`config.mk`:
```
export PLATFORM = ihp-sg13g2
export DESIGN_NAME = uart_fifo_core
export DESIGN_NICKNAME = d
export VERILOG_FILES = /design/src/rtl/uart_fifo_core.sv
export SDC_FILE = /design/constraint.sdc
export NUM_CORES = 1
export LEC_CHECK = 0
export ABC_AREA = 1
export BUFFER_PORTS_ARGS = -buffer_cell sg13g2_buf_2
export CORE_MARGIN = 17
export CORE_UTILIZATION = 45
export CTS_CLUSTER_SIZE = 8
export DETAILED_ROUTE_END_ITERATION = 8
export GPL_ROUTABILITY_DRIVEN = 0
export GPL_TIMING_DRIVEN = 0
export PLACE_DENSITY = 0.63
export SYNTH_ARGS = -nofsm -noshare
export SYNTH_HDL_FRONTEND = slang
export SYNTH_SLANG_ARGS = --single-unit
export TNS_END_PERCENT = 5
```
`constraint.sdc`:
```
create_clock -name clk -period 3.95 [get_ports clk]
set_input_delay 1.185 -clock clk [delete_from_list [all_inputs] [get_ports clk]]
set_output_delay 1.185 -clock clk [all_outputs]
set_load 0.005 [all_outputs]
```
`src/rtl/uart_fifo_core.sv`:
```
// uart_fifo_core: full-duplex UART with TX/RX FIFOs, runtime baud divisor and
// stop-bit selection, sticky frame/overrun error flags.
// Optional feature macro: UART_PARITY_EN adds a parity bit (even/odd chosen by
// parity_odd) after the data bits in both directions.
module uart_fifo_core #(
  parameter int unsigned DATA_WIDTH = 8,
  parameter int unsigned FIFO_DEPTH = 16,
  parameter int unsigned DIV_WIDTH  = 16,
  parameter int unsigned OVERSAMPLE = 16
) (
  input  logic                          clk,
  input  logic                          rst,
  input  logic [DATA_WIDTH-1:0]         tx_din,
  input  logic                          wr_uart,
  input  logic                          rd_uart,
  output logic [DATA_WIDTH-1:0]         rx_dout,
  input  logic                          rx,
  output logic                          tx,
  input  logic [DIV_WIDTH-1:0]          baud_div,
  input  logic                          stop_bits,
  input  logic                          parity_odd,
  input  logic                          err_clr,
  output logic [$clog2(FIFO_DEPTH):0]   tx_fifo_cnt,
  output logic [$clog2(FIFO_DEPTH):0]   rx_fifo_cnt,
  output logic                          tx_fifo_empty,
  output logic                          tx_fifo_full,
  output logic                          rx_fifo_empty,
  output logic                          rx_fifo_full,
  output logic                          rx_frame_err,
  output logic                          rx_overrun,
  output logic                          rx_parity_err
);
  localparam int unsigned AW = $clog2(FIFO_DEPTH);
  localparam int unsigned CW = AW + 1;
  localparam int unsigned SW = $clog2(OVERSAMPLE);
  localparam int unsigned NW = $clog2(DATA_WIDTH);

  typedef enum logic [2:0] {
    ST_IDLE, ST_START, ST_DATA,
`ifdef UART_PARITY_EN
    ST_PARITY,
`endif
    ST_STOP
  } state_t;

  // ---------------- baud tick ----------------
  logic [DIV_WIDTH-1:0] r_baud_cnt;
  logic                 w_tick;
  assign w_tick = (r_baud_cnt == baud_div);

  // Free-running divisor counter, restarts at 0 after reaching baud_div
  always_ff @(posedge clk) begin
    if (rst || w_tick) r_baud_cnt <= '0;
    else               r_baud_cnt <= r_baud_cnt + DIV_WIDTH'(1);
  end

  // ---------------- TX FIFO ----------------
  logic [DATA_WIDTH-1:0] r_txf_mem [FIFO_DEPTH];
  logic [AW-1:0]         r_txf_wp, r_txf_rp;
  logic [CW-1:0]         r_txf_cnt;
  logic                  w_txf_push, w_tx_load;
  logic [DATA_WIDTH-1:0] w_txf_head;

  assign tx_fifo_cnt   = r_txf_cnt;
  assign tx_fifo_empty = (r_txf_cnt == '0);
  assign tx_fifo_full  = (r_txf_cnt == CW'(FIFO_DEPTH));
  assign w_txf_push    = wr_uart && !tx_fifo_full;
  assign w_txf_head    = r_txf_mem[r_txf_rp];

  // TX FIFO storage write
  always_ff @(posedge clk) begin
    if (w_txf_push) r_txf_mem[r_txf_wp] <= tx_din;
  end

  // TX FIFO pointers and occupancy
  always_ff @(posedge clk) begin
    if (rst) begin
      r_txf_wp <= '0; r_txf_rp <= '0; r_txf_cnt <= '0;
    end else begin
      if (w_txf_push) r_txf_wp <= r_txf_wp + AW'(1);
      if (w_tx_load)  r_txf_rp <= r_txf_rp + AW'(1);
      case ({w_txf_push, w_tx_load})
        2'b10:   r_txf_cnt <= r_txf_cnt + CW'(1);
        2'b01:   r_txf_cnt <= r_txf_cnt - CW'(1);
        default: r_txf_cnt <= r_txf_cnt;
      endcase
    end
  end

  // ---------------- RX FIFO ----------------
  logic [DATA_WIDTH-1:0] r_rxf_mem [FIFO_DEPTH];
  logic [AW-1:0]         r_rxf_wp, r_rxf_rp;
  logic [CW-1:0]         r_rxf_cnt;
  logic                  w_rxf_pop, w_rx_push;
  logic [DATA_WIDTH-1:0] r_rx_shift;

  assign rx_fifo_cnt   = r_rxf_cnt;
  assign rx_fifo_empty = (r_rxf_cnt == '0);
  assign rx_fifo_full  = (r_rxf_cnt == CW'(FIFO_DEPTH));
  assign w_rxf_pop     = rd_uart && !rx_fifo_empty;
  assign rx_dout       = rx_fifo_empty ? '0 : r_rxf_mem[r_rxf_rp];

  // RX FIFO storage write (shift register holds the completed character)
  always_ff @(posedge clk) begin
    if (w_rx_push) r_rxf_mem[r_rxf_wp] <= r_rx_shift;
  end

  // RX FIFO pointers and occupancy
  always_ff @(posedge clk) begin
    if (rst) begin
      r_rxf_wp <= '0; r_rxf_rp <= '0; r_rxf_cnt <= '0;
    end else begin
      if (w_rx_push) r_rxf_wp <= r_rxf_wp + AW'(1);
      if (w_rxf_pop) r_rxf_rp <= r_rxf_rp + AW'(1);
      case ({w_rx_push, w_rxf_pop})
        2'b10:   r_rxf_cnt <= r_rxf_cnt + CW'(1);
        2'b01:   r_rxf_cnt <= r_rxf_cnt - CW'(1);
        default: r_rxf_cnt <= r_rxf_cnt;
      endcase
    end
  end

  // ---------------- TX FSM ----------------
  state_t                r_tx_state, w_tx_state_n;
  logic [SW-1:0]         r_tx_tcnt, w_tx_tcnt_n;
  logic [NW-1:0]         r_tx_bcnt, w_tx_bcnt_n;
  logic [DATA_WIDTH-1:0] r_tx_shift, w_tx_shift_n;
  logic                  r_tx_stop2, w_tx_stop2_n;
  logic                  r_tx, w_tx_n;
`ifdef UART_PARITY_EN
  logic                  r_tx_par, w_tx_par_n;
`endif

  assign tx = r_tx;

  // TX state and datapath registers; tx pin is registered from next state
  always_ff @(posedge clk) begin
    if (rst) begin
      r_tx_state <= ST_IDLE; r_tx_tcnt <= '0; r_tx_bcnt <= '0;
      r_tx_shift <= '0; r_tx_stop2 <= 1'b0; r_tx <= 1'b1;
`ifdef UART_PARITY_EN
      r_tx_par   <= 1'b0;
`endif
    end else begin
      r_tx_state <= w_tx_state_n; r_tx_tcnt <= w_tx_tcnt_n; r_tx_bcnt <= w_tx_bcnt_n;
      r_tx_shift <= w_tx_shift_n; r_tx_stop2 <= w_tx_stop2_n; r_tx <= w_tx_n;
`ifdef UART_PARITY_EN
      r_tx_par   <= w_tx_par_n;
`endif
    end
  end

  // TX next-state: bit timing in ticks, FIFO pop on character start
  always_comb begin
    w_tx_state_n = r_tx_state; w_tx_tcnt_n = r_tx_tcnt; w_tx_bcnt_n = r_tx_bcnt;
    w_tx_shift_n = r_tx_shift; w_tx_stop2_n = r_tx_stop2; w_tx_load = 1'b0;
`ifdef UART_PARITY_EN
    w_tx_par_n   = r_tx_par;
`endif
    case (r_tx_state)
      ST_IDLE: w_tx_load = !tx_fifo_empty;
      ST_START: if (w_tick) begin
        if (r_tx_tcnt == SW'(OVERSAMPLE-1)) begin
          w_tx_tcnt_n = '0; w_tx_bcnt_n = '0; w_tx_state_n = ST_DATA;
        end else w_tx_tcnt_n = r_tx_tcnt + SW'(1);
      end
      ST_DATA: if (w_tick) begin
        if (r_tx_tcnt == SW'(OVERSAMPLE-1)) begin
          w_tx_tcnt_n  = '0;
          w_tx_shift_n = r_tx_shift >> 1;
          if (r_tx_bcnt == NW'(DATA_WIDTH-1)) begin
            w_tx_bcnt_n = '0;
`ifdef UART_PARITY_EN
            w_tx_state_n = ST_PARITY;
`else
            w_tx_state_n = ST_STOP;
`endif
          end else w_tx_bcnt_n = r_tx_bcnt + NW'(1);
        end else w_tx_tcnt_n = r_tx_tcnt + SW'(1);
      end
`ifdef UART_PARITY_EN
      ST_PARITY: if (w_tick) begin
        if (r_tx_tcnt == SW'(OVERSAMPLE-1)) begin
          w_tx_tcnt_n = '0; w_tx_state_n = ST_STOP;
        end else w_tx_tcnt_n = r_tx_tcnt + SW'(1);
      end
`endif
      ST_STOP: if (w_tick) begin
        if (r_tx_tcnt == SW'(OVERSAMPLE-1)) begin
          w_tx_tcnt_n = '0;
          if (r_tx_stop2 && r_tx_bcnt == '0) w_tx_bcnt_n = NW'(1);
          else begin
            // Chain straight into the next start bit so there is no idle gap
            w_tx_state_n = ST_IDLE;
            w_tx_load    = !tx_fifo_empty;
          end
        end else w_tx_tcnt_n = r_tx_tcnt + SW'(1);
      end
      default: w_tx_state_n = ST_IDLE;
    endcase
    if (w_tx_load) begin
      w_tx_state_n = ST_START; w_tx_tcnt_n = '0;
      w_tx_shift_n = w_txf_head; w_tx_stop2_n = stop_bits;
`ifdef UART_PARITY_EN
      w_tx_par_n   = (^w_txf_head) ^ parity_odd;
`endif
    end
    case (w_tx_state_n)
      ST_START:  w_tx_n = 1'b0;
      ST_DATA:   w_tx_n = w_tx_shift_n[0];
`ifdef UART_PARITY_EN
      ST_PARITY: w_tx_n = w_tx_par_n;
`endif
      default:   w_tx_n = 1'b1;
    endcase
  end

  // ---------------- RX FSM ----------------
  logic                  r_rx_s1, r_rx_s2, r_rx_prev;
  state_t                r_rx_state, w_rx_state_n;
  logic [SW-1:0]         r_rx_tcnt, w_rx_tcnt_n;
  logic [NW-1:0]         r_rx_bcnt, w_rx_bcnt_n;
  logic [DATA_WIDTH-1:0] w_rx_shift_n;
  logic                  w_set_frame, w_set_ovr;
`ifdef UART_PARITY_EN
  logic                  r_rx_podd, w_rx_podd_n, w_set_par, r_parity_err;
`endif

  // Input synchroniser, edge history and RX state registers
  always_ff @(posedge clk) begin
    if (rst) begin
      r_rx_s1 <= 1'b1; r_rx_s2 <= 1'b1; r_rx_prev <= 1'b1;
      r_rx_state <= ST_IDLE; r_rx_tcnt <= '0; r_rx_bcnt <= '0; r_rx_shift <= '0;
`ifdef UART_PARITY_EN
      r_rx_podd <= 1'b0;
`endif
    end else begin
      r_rx_s1 <= rx; r_rx_s2 <= r_rx_s1; r_rx_prev <= r_rx_s2;
      r_rx_state <= w_rx_state_n; r_rx_tcnt <= w_rx_tcnt_n;
      r_rx_bcnt <= w_rx_bcnt_n; r_rx_shift <= w_rx_shift_n;
`ifdef UART_PARITY_EN
      r_rx_podd <= w_rx_podd_n;
`endif
    end
  end

  // RX next-state: start validation at half bit, then mid-bit sampling.
  // The character is pushed at the stop-bit sample so the FSM is back in IDLE
  // before the next start edge can arrive.
  always_comb begin
    w_rx_state_n = r_rx_state; w_rx_tcnt_n = r_rx_tcnt; w_rx_bcnt_n = r_rx_bcnt;
    w_rx_shift_n = r_rx_shift; w_rx_push = 1'b0; w_set_frame = 1'b0; w_set_ovr = 1'b0;
`ifdef UART_PARITY_EN
    w_rx_podd_n  = r_rx_podd; w_set_par = 1'b0;
`endif
    case (r_rx_state)
      ST_IDLE: if (r_rx_prev && !r_rx_s2) begin
        w_rx_state_n = ST_START; w_rx_tcnt_n = '0;
`ifdef UART_PARITY_EN
        w_rx_podd_n  = parity_odd;
`endif
      end
      ST_START: if (w_tick) begin
        if (r_rx_tcnt == SW'(OVERSAMPLE/2-1)) begin
          w_rx_tcnt_n = '0; w_rx_bcnt_n = '0;
          w_rx_state_n = r_rx_s2 ? ST_IDLE : ST_DATA;
        end else w_rx_tcnt_n = r_rx_tcnt + SW'(1);
      end
      ST_DATA: if (w_tick) begin
        if (r_rx_tcnt == SW'(OVERSAMPLE-1)) begin
          w_rx_tcnt_n  = '0;
          w_rx_shift_n = {r_rx_s2, r_rx_shift[DATA_WIDTH-1:1]};
          if (r_rx_bcnt == NW'(DATA_WIDTH-1)) begin
`ifdef UART_PARITY_EN
            w_rx_state_n = ST_PARITY;
`else
            w_rx_state_n = ST_STOP;
`endif
          end else w_rx_bcnt_n = r_rx_bcnt + NW'(1);
        end else w_rx_tcnt_n = r_rx_tcnt + SW'(1);
      end
`ifdef UART_PARITY_EN
      ST_PARITY: if (w_tick) begin
        if (r_rx_tcnt == SW'(OVERSAMPLE-1)) begin
          w_rx_tcnt_n  = '0; w_rx_state_n = ST_STOP;
          w_set_par    = (r_rx_s2 != ((^r_rx_shift) ^ r_rx_podd));
        end else w_rx_tcnt_n = r_rx_tcnt + SW'(1);
      end
`endif
      ST_STOP: if (w_tick) begin
        if (r_rx_tcnt == SW'(OVERSAMPLE-1)) begin
          w_rx_tcnt_n  = '0; w_rx_state_n = ST_IDLE;
          w_set_frame  = !r_rx_s2;
          w_set_ovr    = rx_fifo_full;
          w_rx_push    = !rx_fifo_full;
        end else w_rx_tcnt_n = r_rx_tcnt + SW'(1);
      end
      default: w_rx_state_n = ST_IDLE;
    endcase
  end

  // Sticky error flags; a new error wins over err_clr in the same cycle
  always_ff @(posedge clk) begin
    if (rst) begin
      rx_frame_err <= 1'b0; rx_overrun <= 1'b0;
    end else begin
      if (w_set_frame)  rx_frame_err <= 1'b1;
      else if (err_clr) rx_frame_err <= 1'b0;
      if (w_set_ovr)    rx_overrun   <= 1'b1;
      else if (err_clr) rx_overrun   <= 1'b0;
    end
  end

`ifdef UART_PARITY_EN
  // Sticky parity error flag
  always_ff @(posedge clk) begin
    if (rst)            r_parity_err <= 1'b0;
    else if (w_set_par) r_parity_err <= 1'b1;
    else if (err_clr)   r_parity_err <= 1'b0;
  end
  assign rx_parity_err = r_parity_err;
`else
  logic w_unused_parity_odd;
  assign w_unused_parity_odd = parity_odd;
  assign rx_parity_err       = 1'b0;
`endif

endmodule

```
==> impl_metrics.json, run 1 <==
{
  "outcome": "complete, no violations",
  "worst_setup_path_type": "flip-flop to output pin",
  "gr-usage-metal3_pct": 15.56,
  "final.fill_count": 3732,
  "routed_wire_length_per_instance_um": 26.63,
  "min_path_type": "flip-flop to flip-flop",
  "antenna_found_initial": 0,
  "ctsRootBufferMaster": "buf_8",
  "fin_worst_hold_slack_ns": 0.2849,
  "worst_skew_pair.late_latency_ns": 0.33,
  "numCtsBuffers": 53,
  "setup-tns-final_ns": 0,
  "clock_tree.htree_level_count": 3,
  "ir_worst_vdd_uv": 8331,
  "drv_slew": 0,
  "worst_pin_slew_ns": 0.4426,
  "layout-drive-gt1-share_pct": 7.474,
  "r2r-start": "r_baud_cnt[14]",
  "global_route.overflow_total": 0,
  "ctsHoldBuffers": 0,
  "io_buffer_count": 54,
  "fin_worst_skew_ns": 0.009269,
  "sum_of_net_half_perimeters_after_detailed_placement_um": 52100,
  "p_switching_mw": 2.130,
  "tritoncts": "done",
  "postSynthAreaPerCell_um2": 15.68,
  "gr-max-usage-layer": "Metal2",
  "fmaxAchievable_mhz": 281.2,
  "firstDrtPassIters": 5,
  "max_cap_viol_count": 0,
  "wl_metal2_um": 34880,
  "detail_route.wirelength_um": 66640,
  "vias_per_cell": 5.805,
  "final_period_minus_worst_setup_slack_ns": 3.556,
  "wire_length_of_the_first_global_routing_pass_um": 101400,
  "mappedNetlistArea_um2": 30370,
  "period_share_pct": 90.02,
  "synth_sequential_area_ratio_pct": 55.97,
  "unrepaired_setup_endpoints_after_global_routing": "false",
  "resized_cells_post_cts": 0,
  "synthDistinctLibCells": 33,
  "synthesis.yosys.warnings": 1,
  "remaining_drc_errors": 0,
  "post-route-util_pct": 54.91,
  "num_antenna_cells": 0,
  "floorplan.die.width_um": 293.8,
  "grt_pass1_vias": 14400,
  "most-common-layout-cells": "o21ai_1, dfrbpq_1, tiehi",
  "antenna_violating_nets_post_route": 0,
  "grt_start_max_net_pins": 9,
  "clock_power_share_pct": 30.6,
  "area_delta_synth_final_pct": 20.46,
  "grt.metal2_usage_pct": 25.49,
  "intPower_mw": 7.676,
  "path_common_cell": "buf_1",
  "worstHoldStart": "r_rxf_mem[15][4]",
  "largest_driver_fanout_on_the_critical_path": 8,
  "clkSinkCount": 347,
  "floorplan.initialDensity_pct": 45.59,
  "layout_setup_ws_ns": 0.3941,
  "setup_viol": 0,
  "clkSlewWorstSetupHoldPaths_ns": 0.03,
  "p_per_area_nw_per_um2": 268.1,
  "p_sw_share_pct": 21.71,
  "synth_cells": 1937,
  "crit_path_largest_cell_delay_ns": 0.24,
  "core_um2": 66620,
  "route.metal4.wl_um": 3461,
  "taps": 0,
  "y_dimension_of_the_die_um": 293.8,
  "routing_usage_on_metal4_pct": 0.4945,
  "synth-seq-cells": 347,
  "critical_path_rt_ns": 2.76,
  "timing.critical_path.arrival_ns": 2.37,
  "placement_rows": 68,
  "timing.critical_path.to_type": "output pin",
  "iter_0_drt_violations": 903,
  "cp-start-kind": "flip-flop",
  "place_ws_ns": 0.4133,
  "design.die.area_um2": 86310,
  "slew-limit-headroom_pct": 82.35,
  "pwr-share-comb_pct": 15.1,
  "amount_of_wire_on_metal3_after_detailed_routing_um": 28260,
  "cp_slowest_cell": "buf_1",
  "vias": 14520,
  "power_leakage_nw": 2041,
  "cts-root-to-sink-buffers": 3,
  "power.sequential.fraction_pct": 54.3,
  "postCtsSetupRepairBufs": 0,
  "track_usage_pct": 10.13,
  "io_pins": 58,
  "layout.cells.most_common": "o21ai_1",
  "finalHoldViolations": 0,
  "final_nets": 2531,
  "cp_cell_sequence": "buf_1 -> buf_1 -> inv_1 -> buf_1 -> buf_1 -> buf_1 -> buf_1 -> a21oi_1 -> o21ai_1 -> nand3_1 -> a21oi_1 -> buf_2",
  "drv_fanout": 0
}
[worst paths after layout]
kind / depth (start not counted) / slack (ns) / endpoint
worst max-delay path: 12 / 0.39 / rx_dout[6]
worst min-delay path: 2 / 0.28 / r_rxf_mem[15][4]
worst max register to register: 15 / 1.44 / r_rxf_mem[2][2]
worst min register to register: 2 / 0.28 / r_rxf_mem[15][4]
[registers in the layout (all words and copies together), names as in the netlist, 2 cells and up, named ones only]
register	cells
r_tx_state	2
r_tx_tcnt	4
r_rx_bcnt	3
r_txf_mem	128
r_rxf_mem	128
r_tx_shift	8
r_rxf_rp	4
r_rx_tcnt	4
tx_fifo_cnt	5
r_txf_rp	4
r_txf_wp	4
r_rx_shift	8
r_baud_cnt	16
rx_fifo_cnt	5
r_tx_bcnt	3
r_rx_state	2
r_rxf_wp	4
[final cells by class]
type,instances,area (µm²),area share [%]
Buffer,121,1052,2.877
Clock buffer,58,2435,6.656
Inverter,188,1032,2.822
Multi-Input combinational cell,1279,11270,30.81
Sequential cell,347,17000,46.47
Tie cell,348,2526,6.904
Timing Repair Buffer,161,1266,3.462
[power by group through the flow]
stage	logic [mW]	clock network (mW)	registers [mW]
after floorplan	0.932	0	5.33
after global placement	1.37	0	5.36
after detailed placement	1.45	0	5.37
after CTS	1.46	3.03	5.33
after global routing	1.66	3.16	5.35
final	1.48	3.00	5.33
[synth_stat cells]
| library cell | instances | area (µm²) |
|---|---|---|
| a21o_1 | 27 | 342.9 |
| a21oi_1 | 175 | 1588 |
| a21oi_2 | 2 | 29.03 |
| a221oi_1 | 4 | 58.06 |
| a22oi_1 | 6 | 65.09 |
| and2_1 | 9 | 81.65 |
| and3_1 | 2 | 25.40 |
| buf_1 | 91 | 660.4 |
| buf_2 | 8 | 72.58 |
| buf_4 | 15 | 217.7 |
| dfrbpq_1 | 347 | 17000 |
| dlygate4sd2_1 | 7 | 101.6 |
| inv_1 | 183 | 996.1 |
| inv_2 | 5 | 36.29 |
| mux2_1 | 4 | 72.58 |
| nand2_1 | 341 | 2475 |
| nand2_2 | 33 | 359.3 |
| nand2b_1 | 3 | 27.22 |
| nand3_1 | 63 | 571.5 |
| nand3b_1 | 5 | 63.50 |
| nand4_1 | 2 | 21.77 |
| nor2_1 | 82 | 595.1 |
| nor2_2 | 5 | 54.43 |
| nor2b_1 | 15 | 136.1 |
| nor2b_2 | 5 | 63.50 |
| nor3_1 | 44 | 399.2 |
| nor3_2 | 2 | 32.66 |
| nor4_1 | 2 | 21.77 |
| o21ai_1 | 425 | 3856 |
| tiehi | 1 | 7.258 |
| tielo | 1 | 7.258 |
| xnor2_1 | 21 | 304.8 |
| xor2_1 | 2 | 29.03 |
[stage by stage]
| step | cells | total power, mW | instance area (µm²) |
|---|---|---|---|
| after global placement | 2337 | 6.728 | 33370 |
| final | 2502 | 9.808 | 36580 |
| after detailed placement | 2444 | 6.821 | 34150 |
| after floorplan | 2283 | 6.259 | 32880 |
| after CTS | 2502 | 9.823 | 36580 |
| after global routing | 2502 | 10.17 | 36580 |
[worst max-delay path, delay by kind of cell (launching register included)]
kind,cells,cell delay (ns)
compound gates,3,0.35
buf+inv,8,1.27
flops,1,0.17
simple gates,1,0.23
[per-layer routing]
| layer | share of wire (%) | up-vias |
|---|---|---|
| Metal1 | - | 7476 |
| Metal2 | 52 | 6595 |
| Metal3 | 42 | 447 |
| Metal4 | 5.2 | 5 |
| Metal5 | 0.048 | - |
[logic make-up (layout without fill, tap and decap cells)]
kind of cell / after synthesis / in the layout / share of synthesized area, %
compound gates: 639 / 639 / 19.55
simple gates: 613 / 613 / 16.23
flops: 347 / 347 / 55.97
buf+inv: 309 / 528 / 6.864
xor+xnor: 23 / 23 / 1.099
mux: 4 / 4 / 0.2390
other cells: 2 / 348 / 0.04779
Power figures use the tool's default switching activity.
==> run 2: changes to the inputs <==
Settings changed: ABC_AREA 1 to default, CTS_BUF_LIST from default to sg13g2_buf_4 sg13g2_buf_8.
==> run 2 against run 1 <==
- flip-flop and latch count stayed put
- critical path depth is 5 lower
- die area is 0.33% lower
- global-route usage is 1.7 points lower
- critical path type unchanged
- critical endpoint is now rx_dout[7]
- largest power group unchanged
- highest routed layer unchanged
==> impl_metrics.json, run 2 <==
{
  "synthesis.yosys.warnings": 1,
  "taps": 0,
  "antenna_found_initial": 0,
  "max_cap_viol_count": 0,
  "synth_top_area_share_pct": 56.18,
  "setup-tns-final_ns": 0,
  "synth_sequential_area_ratio_pct": 56.18,
  "synth_top_cells_by_area": "dfrbpq_1, mux2_1, mux4_1",
  "fmaxAchievable_mhz": 304.6,
  "finalHoldViolations": 0,
  "ctsHoldBuffers": 0,
  "grt_pass1_vias": 11110,
  "post_synth_most_frequent_cells": "dfrbpq_1, mux2_1, buf_1, nor2_1, mux4_1",
  "critical_path_rt_ns": 2.76,
  "worstHoldStart": "r_rx_s1",
  "sum_of_net_half_perimeters_after_detailed_placement_um": 39230,
  "period_share_pct": 83.11,
  "wire_length_of_the_first_global_routing_pass_um": 83200,
  "floorplan.die.width_um": 293.3,
  "timing.critical_path.arrival_ns": 2.10,
  "cp-start-kind": "flip-flop",
  "post-route-util_pct": 52.57,
  "slew-limit-headroom_pct": 76.74,
  "crit_path_largest_cell_delay_ns": 0.46,
  "synth_cells": 1259,
  "worst_setup_path_type": "flip-flop to output pin",
  "clkSlewWorstSetupHoldPaths_ns": 0.03,
  "clock_tree.htree_level_count": 3,
  "clkSinkCount": 347,
  "ir_worst_vdd_uv": 3325,
  "postCtsSetupRepairBufs": 0,
  "power.sequential.fraction_pct": 62.8,
  "cts-root-to-sink-buffers": 3,
  "antenna_violating_nets_post_route": 0,
  "core_um2": 66500,
  "power_leakage_nw": 2158,
  "unrepaired_setup_endpoints_after_global_routing": "false",
  "pwr-share-comb_pct": 13.5,
  "vias_per_cell": 5.787,
  "worst-r2r-setup-slack_ns": 1.82,
  "regArea_um2": 17000,
  "drv_fanout": 0,
  "fin_worst_skew_ns": 0.01396,
  "resized_cells_post_cts": 0,
  "routed_wire_length_per_instance_um": 31.05,
  "area_delta_synth_final_pct": 15.55,
  "min_path_type": "flip-flop to flip-flop",
  "worst_skew_pair.late_latency_ns": 0.31,
  "clock_power_share_pct": 23.7,
  "most-common-layout-cells": "dfrbpq_1, tiehi, mux2_1",
  "ctsRootBufferMaster": "buf_8",
  "final_nets": 1796,
  "numCtsBuffers": 53,
  "final.fill_count": 3539,
  "y_dimension_of_the_die_um": 293.3,
  "p_per_area_nw_per_um2": 235.4,
  "worst_pin_slew_ns": 0.5832,
  "vias": 10230,
  "totalPowerFinal_mw": 8.231,
  "intPower_mw": 6.703,
  "track_usage_pct": 8.448,
  "remaining_drc_errors": 0,
  "cp_cell_sequence": "buf_1 -> buf_1 -> buf_1 -> mux4_1 -> mux4_1 -> nor2b_1 -> buf_2",
  "multi_input_comb_area_um2": 11930,
  "synth_top_cell_by_area": "dfrbpq_1",
  "largest_registers": "r_rxf_mem (128), r_txf_mem (128), r_baud_cnt (16)",
  "layout_setup_ws_ns": 0.6670,
  "detail_route.wirelength_um": 54870,
  "postSynthAreaPerCell_um2": 24.03,
  "cp_slowest_cell": "buf_1",
  "mappedNetlistArea_um2": 30260,
  "grt_start_max_net_pins": 9,
  "placement_rows": 68,
  "iter_0_drt_violations": 413,
  "p_sw_share_pct": 18.54,
  "floorplan.initialDensity_pct": 45.50,
  "setup_viol": 0,
  "io_pins": 58,
  "timing.critical_path.to_type": "output pin",
  "p_switching_mw": 1.526,
  "tritoncts": "done",
  "place_ws_ns": 0.8826,
  "global_route.overflow_total": 0,
  "largest_driver_fanout_on_the_critical_path": 8,
  "synth_top_flop_cell": "dfrbpq_1",
  "path_common_cell": "buf_1",
  "drv_slew": 0,
  "synthDistinctLibCells": 37,
  "synth-seq-cells": 347,
  "outcome": "complete, no violations",
  "final_period_minus_worst_setup_slack_ns": 3.283,
  "firstDrtPassIters": 4,
  "cp_num_buf_inv": 4,
  "most_repeated_cell_in_the_gate_level_netlist_after_synthesis": "dfrbpq_1",
  "timing.critical_path.max_delay_family": "buffers and inverters",
  "num_antenna_cells": 0,
  "io_buffer_count": 46,
  "layout-drive-gt1-share_pct": 9.281,
  "design.die.area_um2": 86020
}
run 2: path summary, 6_finish.rpt:
| kind | endpoint | cells past startpoint |
|---|---|---|
| max reg2reg | r_tx_shift[1] | 8 |
| min reg2reg | r_rx_s2 | 1 |
| min | r_rx_s2 | 1 |
| max | rx_dout[7] | 7 |
run 2: final cells by class:
type / instances / area share, %
flip-flops and latches: 347 / 48.62
repair buffers: 104 / 2.398
clock buffers: 57 / 3.846
plain buffers: 134 / 3.508
clock inverters: 1 / 0.03114
tie cells: 348 / 7.224
multi-input cells: 760 / 34.12
inverters: 16 / 0.2491
run 2: layer usage:
metal	GRT usage, %	wire (µm)
Metal5	0	7
Metal3	13.66	24230
Metal4	0.09943	981
Metal2	20.71	29660
run 2: through the flow:
stage	instances	hold slack [ns]	cell area (µm²)
after detailed placement	1709	0.2756	33610
after CTS	1767	0.2804	34960
after global placement	1651	0.2713	33190
after floorplan	1605	0.2665	32770
after global routing	1767	0.3049	34960
final	1767	0.2838	34960
run 2: kinds of logic (layout without fill, tap and decap cells):
family	after synthesis	count (layout)	synth area share (%)
compound gates	77	77	2.595
xor+xnor	57	57	2.735
buf+inv	150	312	4.342
flops	347	347	56.18
mux	345	345	25.77
other cells	2	348	0.04797
simple gates	281	281	8.329
run 2: power groups by stage:
stage                     Combinational [mW]  Clock [mW]  Sequential [mW]
after global routing                    1.22        2.11             5.19
final                                   1.11        1.95             5.17
after floorplan                        0.792           0             5.20
after detailed placement                1.12           0             5.22
after global placement                  1.07           0             5.22
after CTS                               1.12        1.98             5.17
==> run 3: changes to the inputs <==
Settings changed: ABC_AREA from default to 1, PLACE_DENSITY 0.63 to 0.66.
Clock period 3.95 ns to 3 ns, I/O delays scaled along.
==> run 3 against run 2 <==
- cell count is 42% higher
- sequential share of layout area fell by 0.83 points
- flip-flop and latch count stayed put
- utilization is 0.81 points higher
- cell area grew 1.7%
- power increased by 40%
- largest cell class unchanged
==> impl_metrics.json, run 3 (same netlist as run 1, synthesis figures left out) <==
{
  "fmaxAchievable_mhz": 356.0,
  "final_nets": 2532,
  "critical_path_rt_ns": 2.10,
  "worst-r2r-setup-slack_ns": 0.68,
  "floorplan.initialDensity_pct": 45.59,
  "ctsRootBufferMaster": "buf_8",
  "min_path_cells": 1,
  "post_layout_nonfiller_instances": 2504,
  "layout_setup_ws_ns": 0.1909,
  "worstHoldStart": "r_rx_s1",
  "p_per_area_nw_per_um2": 324.1,
  "design.die.area_um2": 86310,
  "setup-tns-final_ns": 0,
  "clock_power_share_pct": 22.4,
  "io_buffer_count": 54,
  "timing.critical_path.to_type": "output pin",
  "vias": 14340,
  "totalPowerFinal_mw": 11.53,
  "tritoncts": "done",
  "placedInstanceArea_um2": 34150,
  "fin_worst_skew_ns": 0.01295,
  "floorplan.die.width_um": 293.8,
  "cp-start-kind": "flip-flop",
  "clock_tree.htree_level_count": 3,
  "clkSlewWorstSetupHoldPaths_ns": 0.03,
  "ir_worst_vdd_uv": 8905,
  "y_dimension_of_the_die_um": 293.8,
  "outcome": "complete, no violations",
  "place_ws_ns": -0.2392,
  "timing.critical_path.arrival_ns": 1.91,
  "cp_cell_sequence": "buf_1 -> inv_1 -> buf_1 -> buf_2 -> buf_1 -> buf_2 -> o21ai_1 -> a21oi_1 -> o21ai_1 -> nand3_1 -> a21oi_1 -> buf_2",
  "track_usage_pct": 10.02,
  "antenna_violating_nets_post_route": 0,
  "crit_path_largest_cell_delay_ns": 0.19,
  "period_share_pct": 93.64,
  "clkSinkCount": 347,
  "slew-limit-headroom_pct": 79.18,
  "power_leakage_nw": 2077,
  "layout.cells.most_common": "o21ai_1",
  "antenna_found_initial": 0,
  "worst_skew_pair.late_latency_ns": 0.31,
  "firstDrtPassIters": 5,
  "placed_cells": 2444,
  "vias_per_cell": 5.726,
  "num_antenna_cells": 0,
  "sum_of_net_half_perimeters_after_detailed_placement_um": 52000,
  "worst_setup_path_type": "flip-flop to output pin",
  "p_sw_share_pct": 22.56,
  "area_delta_synth_final_pct": 17.10,
  "finalHoldViolations": 0,
  "placement_rows": 68,
  "r2r-end": "r_rxf_mem[10][1]",
  "global_route.overflow_total": 0,
  "drv_slew": 0,
  "grt_start_max_net_pins": 9,
  "layout-drive-gt1-share_pct": 7.907,
  "iter_0_drt_violations": 778,
  "finalInstanceArea_um2": 35570,
  "wire_length_of_the_first_global_routing_pass_um": 100600,
  "holdPathEnd": "r_rx_s2",
  "p_switching_mw": 2.601,
  "ctsHoldBuffers": 0,
  "most-common-layout-cells": "o21ai_1, dfrbpq_1, tiehi",
  "detail_route.wirelength_um": 66490,
  "cp_num_buf_inv": 7,
  "intPower_mw": 8.924,
  "io_pins": 58,
  "largest_driver_fanout_on_the_critical_path": 8,
  "grt_pass1_vias": 14600,
  "timing.critical_path.max_delay_family": "buffers and inverters",
  "unrepaired_setup_endpoints_after_global_routing": "true",
  "power.sequential.fraction_pct": 60.7,
  "core_um2": 66620,
  "r2r_cells": 17,
  "fin_worst_hold_slack_ns": 0.2687,
  "r2r-start": "r_baud_cnt[8]",
  "routed_wire_length_per_instance_um": 26.55,
  "worst_pin_slew_ns": 0.5220,
  "pwr-share-comb_pct": 16.9,
  "min_path_type": "flip-flop to flip-flop",
  "cts-root-to-sink-buffers": 3,
  "largest_registers": "r_rxf_mem (128), r_txf_mem (128), r_baud_cnt (16)",
  "taps": 0,
  "drv_fanout": 0,
  "setup_viol": 0,
  "cp_slowest_cell": "o21ai_1",
  "max_cap_viol_count": 0,
  "numCtsBuffers": 53,
  "post-route-util_pct": 53.38,
  "final_period_minus_worst_setup_slack_ns": 2.809,
  "remaining_drc_errors": 0
}
[run 3: cell types whose count changed in the layout (fill, tap and decap cells not counted), moves of 40 or more]
cell and change:
o21ai_1 +406, nand3_1 +40, nand2_1 +291, mux2_1 -264
a21oi_1 +141, mux4_1 -77, buf_1 +43, inv_1 +168
[run 3: worst max-delay path by stage]
stage                start              end  slack (ns)  cells after the start
5_1_grt          flip-flop       rx_dout[5]       -0.01                     12
3_3_place_gp   baud_div[8]  r_rxf_mem[2][6]        0.14                     14
2_1_floorplan  baud_div[8]  r_rxf_mem[8][1]        0.73                     15
4_1_cts          flip-flop       rx_dout[4]        0.05                     12
6_report         flip-flop       rx_dout[5]        0.19                     12
3_5_place_dp   baud_div[5]  r_rxf_mem[2][4]       -0.24                     16
[run 3: power groups by stage]
stage	Clock [mW]	Sequential [mW]	Combinational, mW
2_1_floorplan	0	7.01	1.23
4_1_cts	2.61	7.00	1.92
3_5_place_dp	0	7.06	1.91
3_3_place_gp	0	7.05	1.79
6_report	2.59	7.00	1.94
5_1_grt	2.79	7.02	2.17
[run 3: layer usage]
| layer | global-route usage, % | wire (µm) | part of all wire (%) | vias up |
|---|---|---|---|---|
| Metal2 | 22.76 | 32120 | 48 | 6530 |
| Metal1 | - | - | - | 7478 |
| Metal3 | 17.28 | 31660 | 48 | 327 |
| Metal5 | 0 | 14 | 0.021 | - |
| Metal4 | 0.5983 | 2695 | 4.1 | 2 |
[run 3: layout make-up]
| type | count | area, µm² |
|---|---|---|
| fill | 3801 | 31060 |
| clock buffer | 57 | 1344 |
| tie | 348 | 2526 |
| timing repair buffer | 162 | 1315 |
| inverter | 188 | 1032 |
| multi-input combinational | 1279 | 11280 |
| sequential | 347 | 17000 |
| buffer | 121 | 1054 |
| clock inverter | 2 | 16.33 |
[run 3: timing repair]
action | 4_1_cts | 5_1_grt
setup buffers | 0 | 1
setup endpoints to repair | 5 | 29
pin swaps | 0 | 4
gates resized for setup | 2 | 10
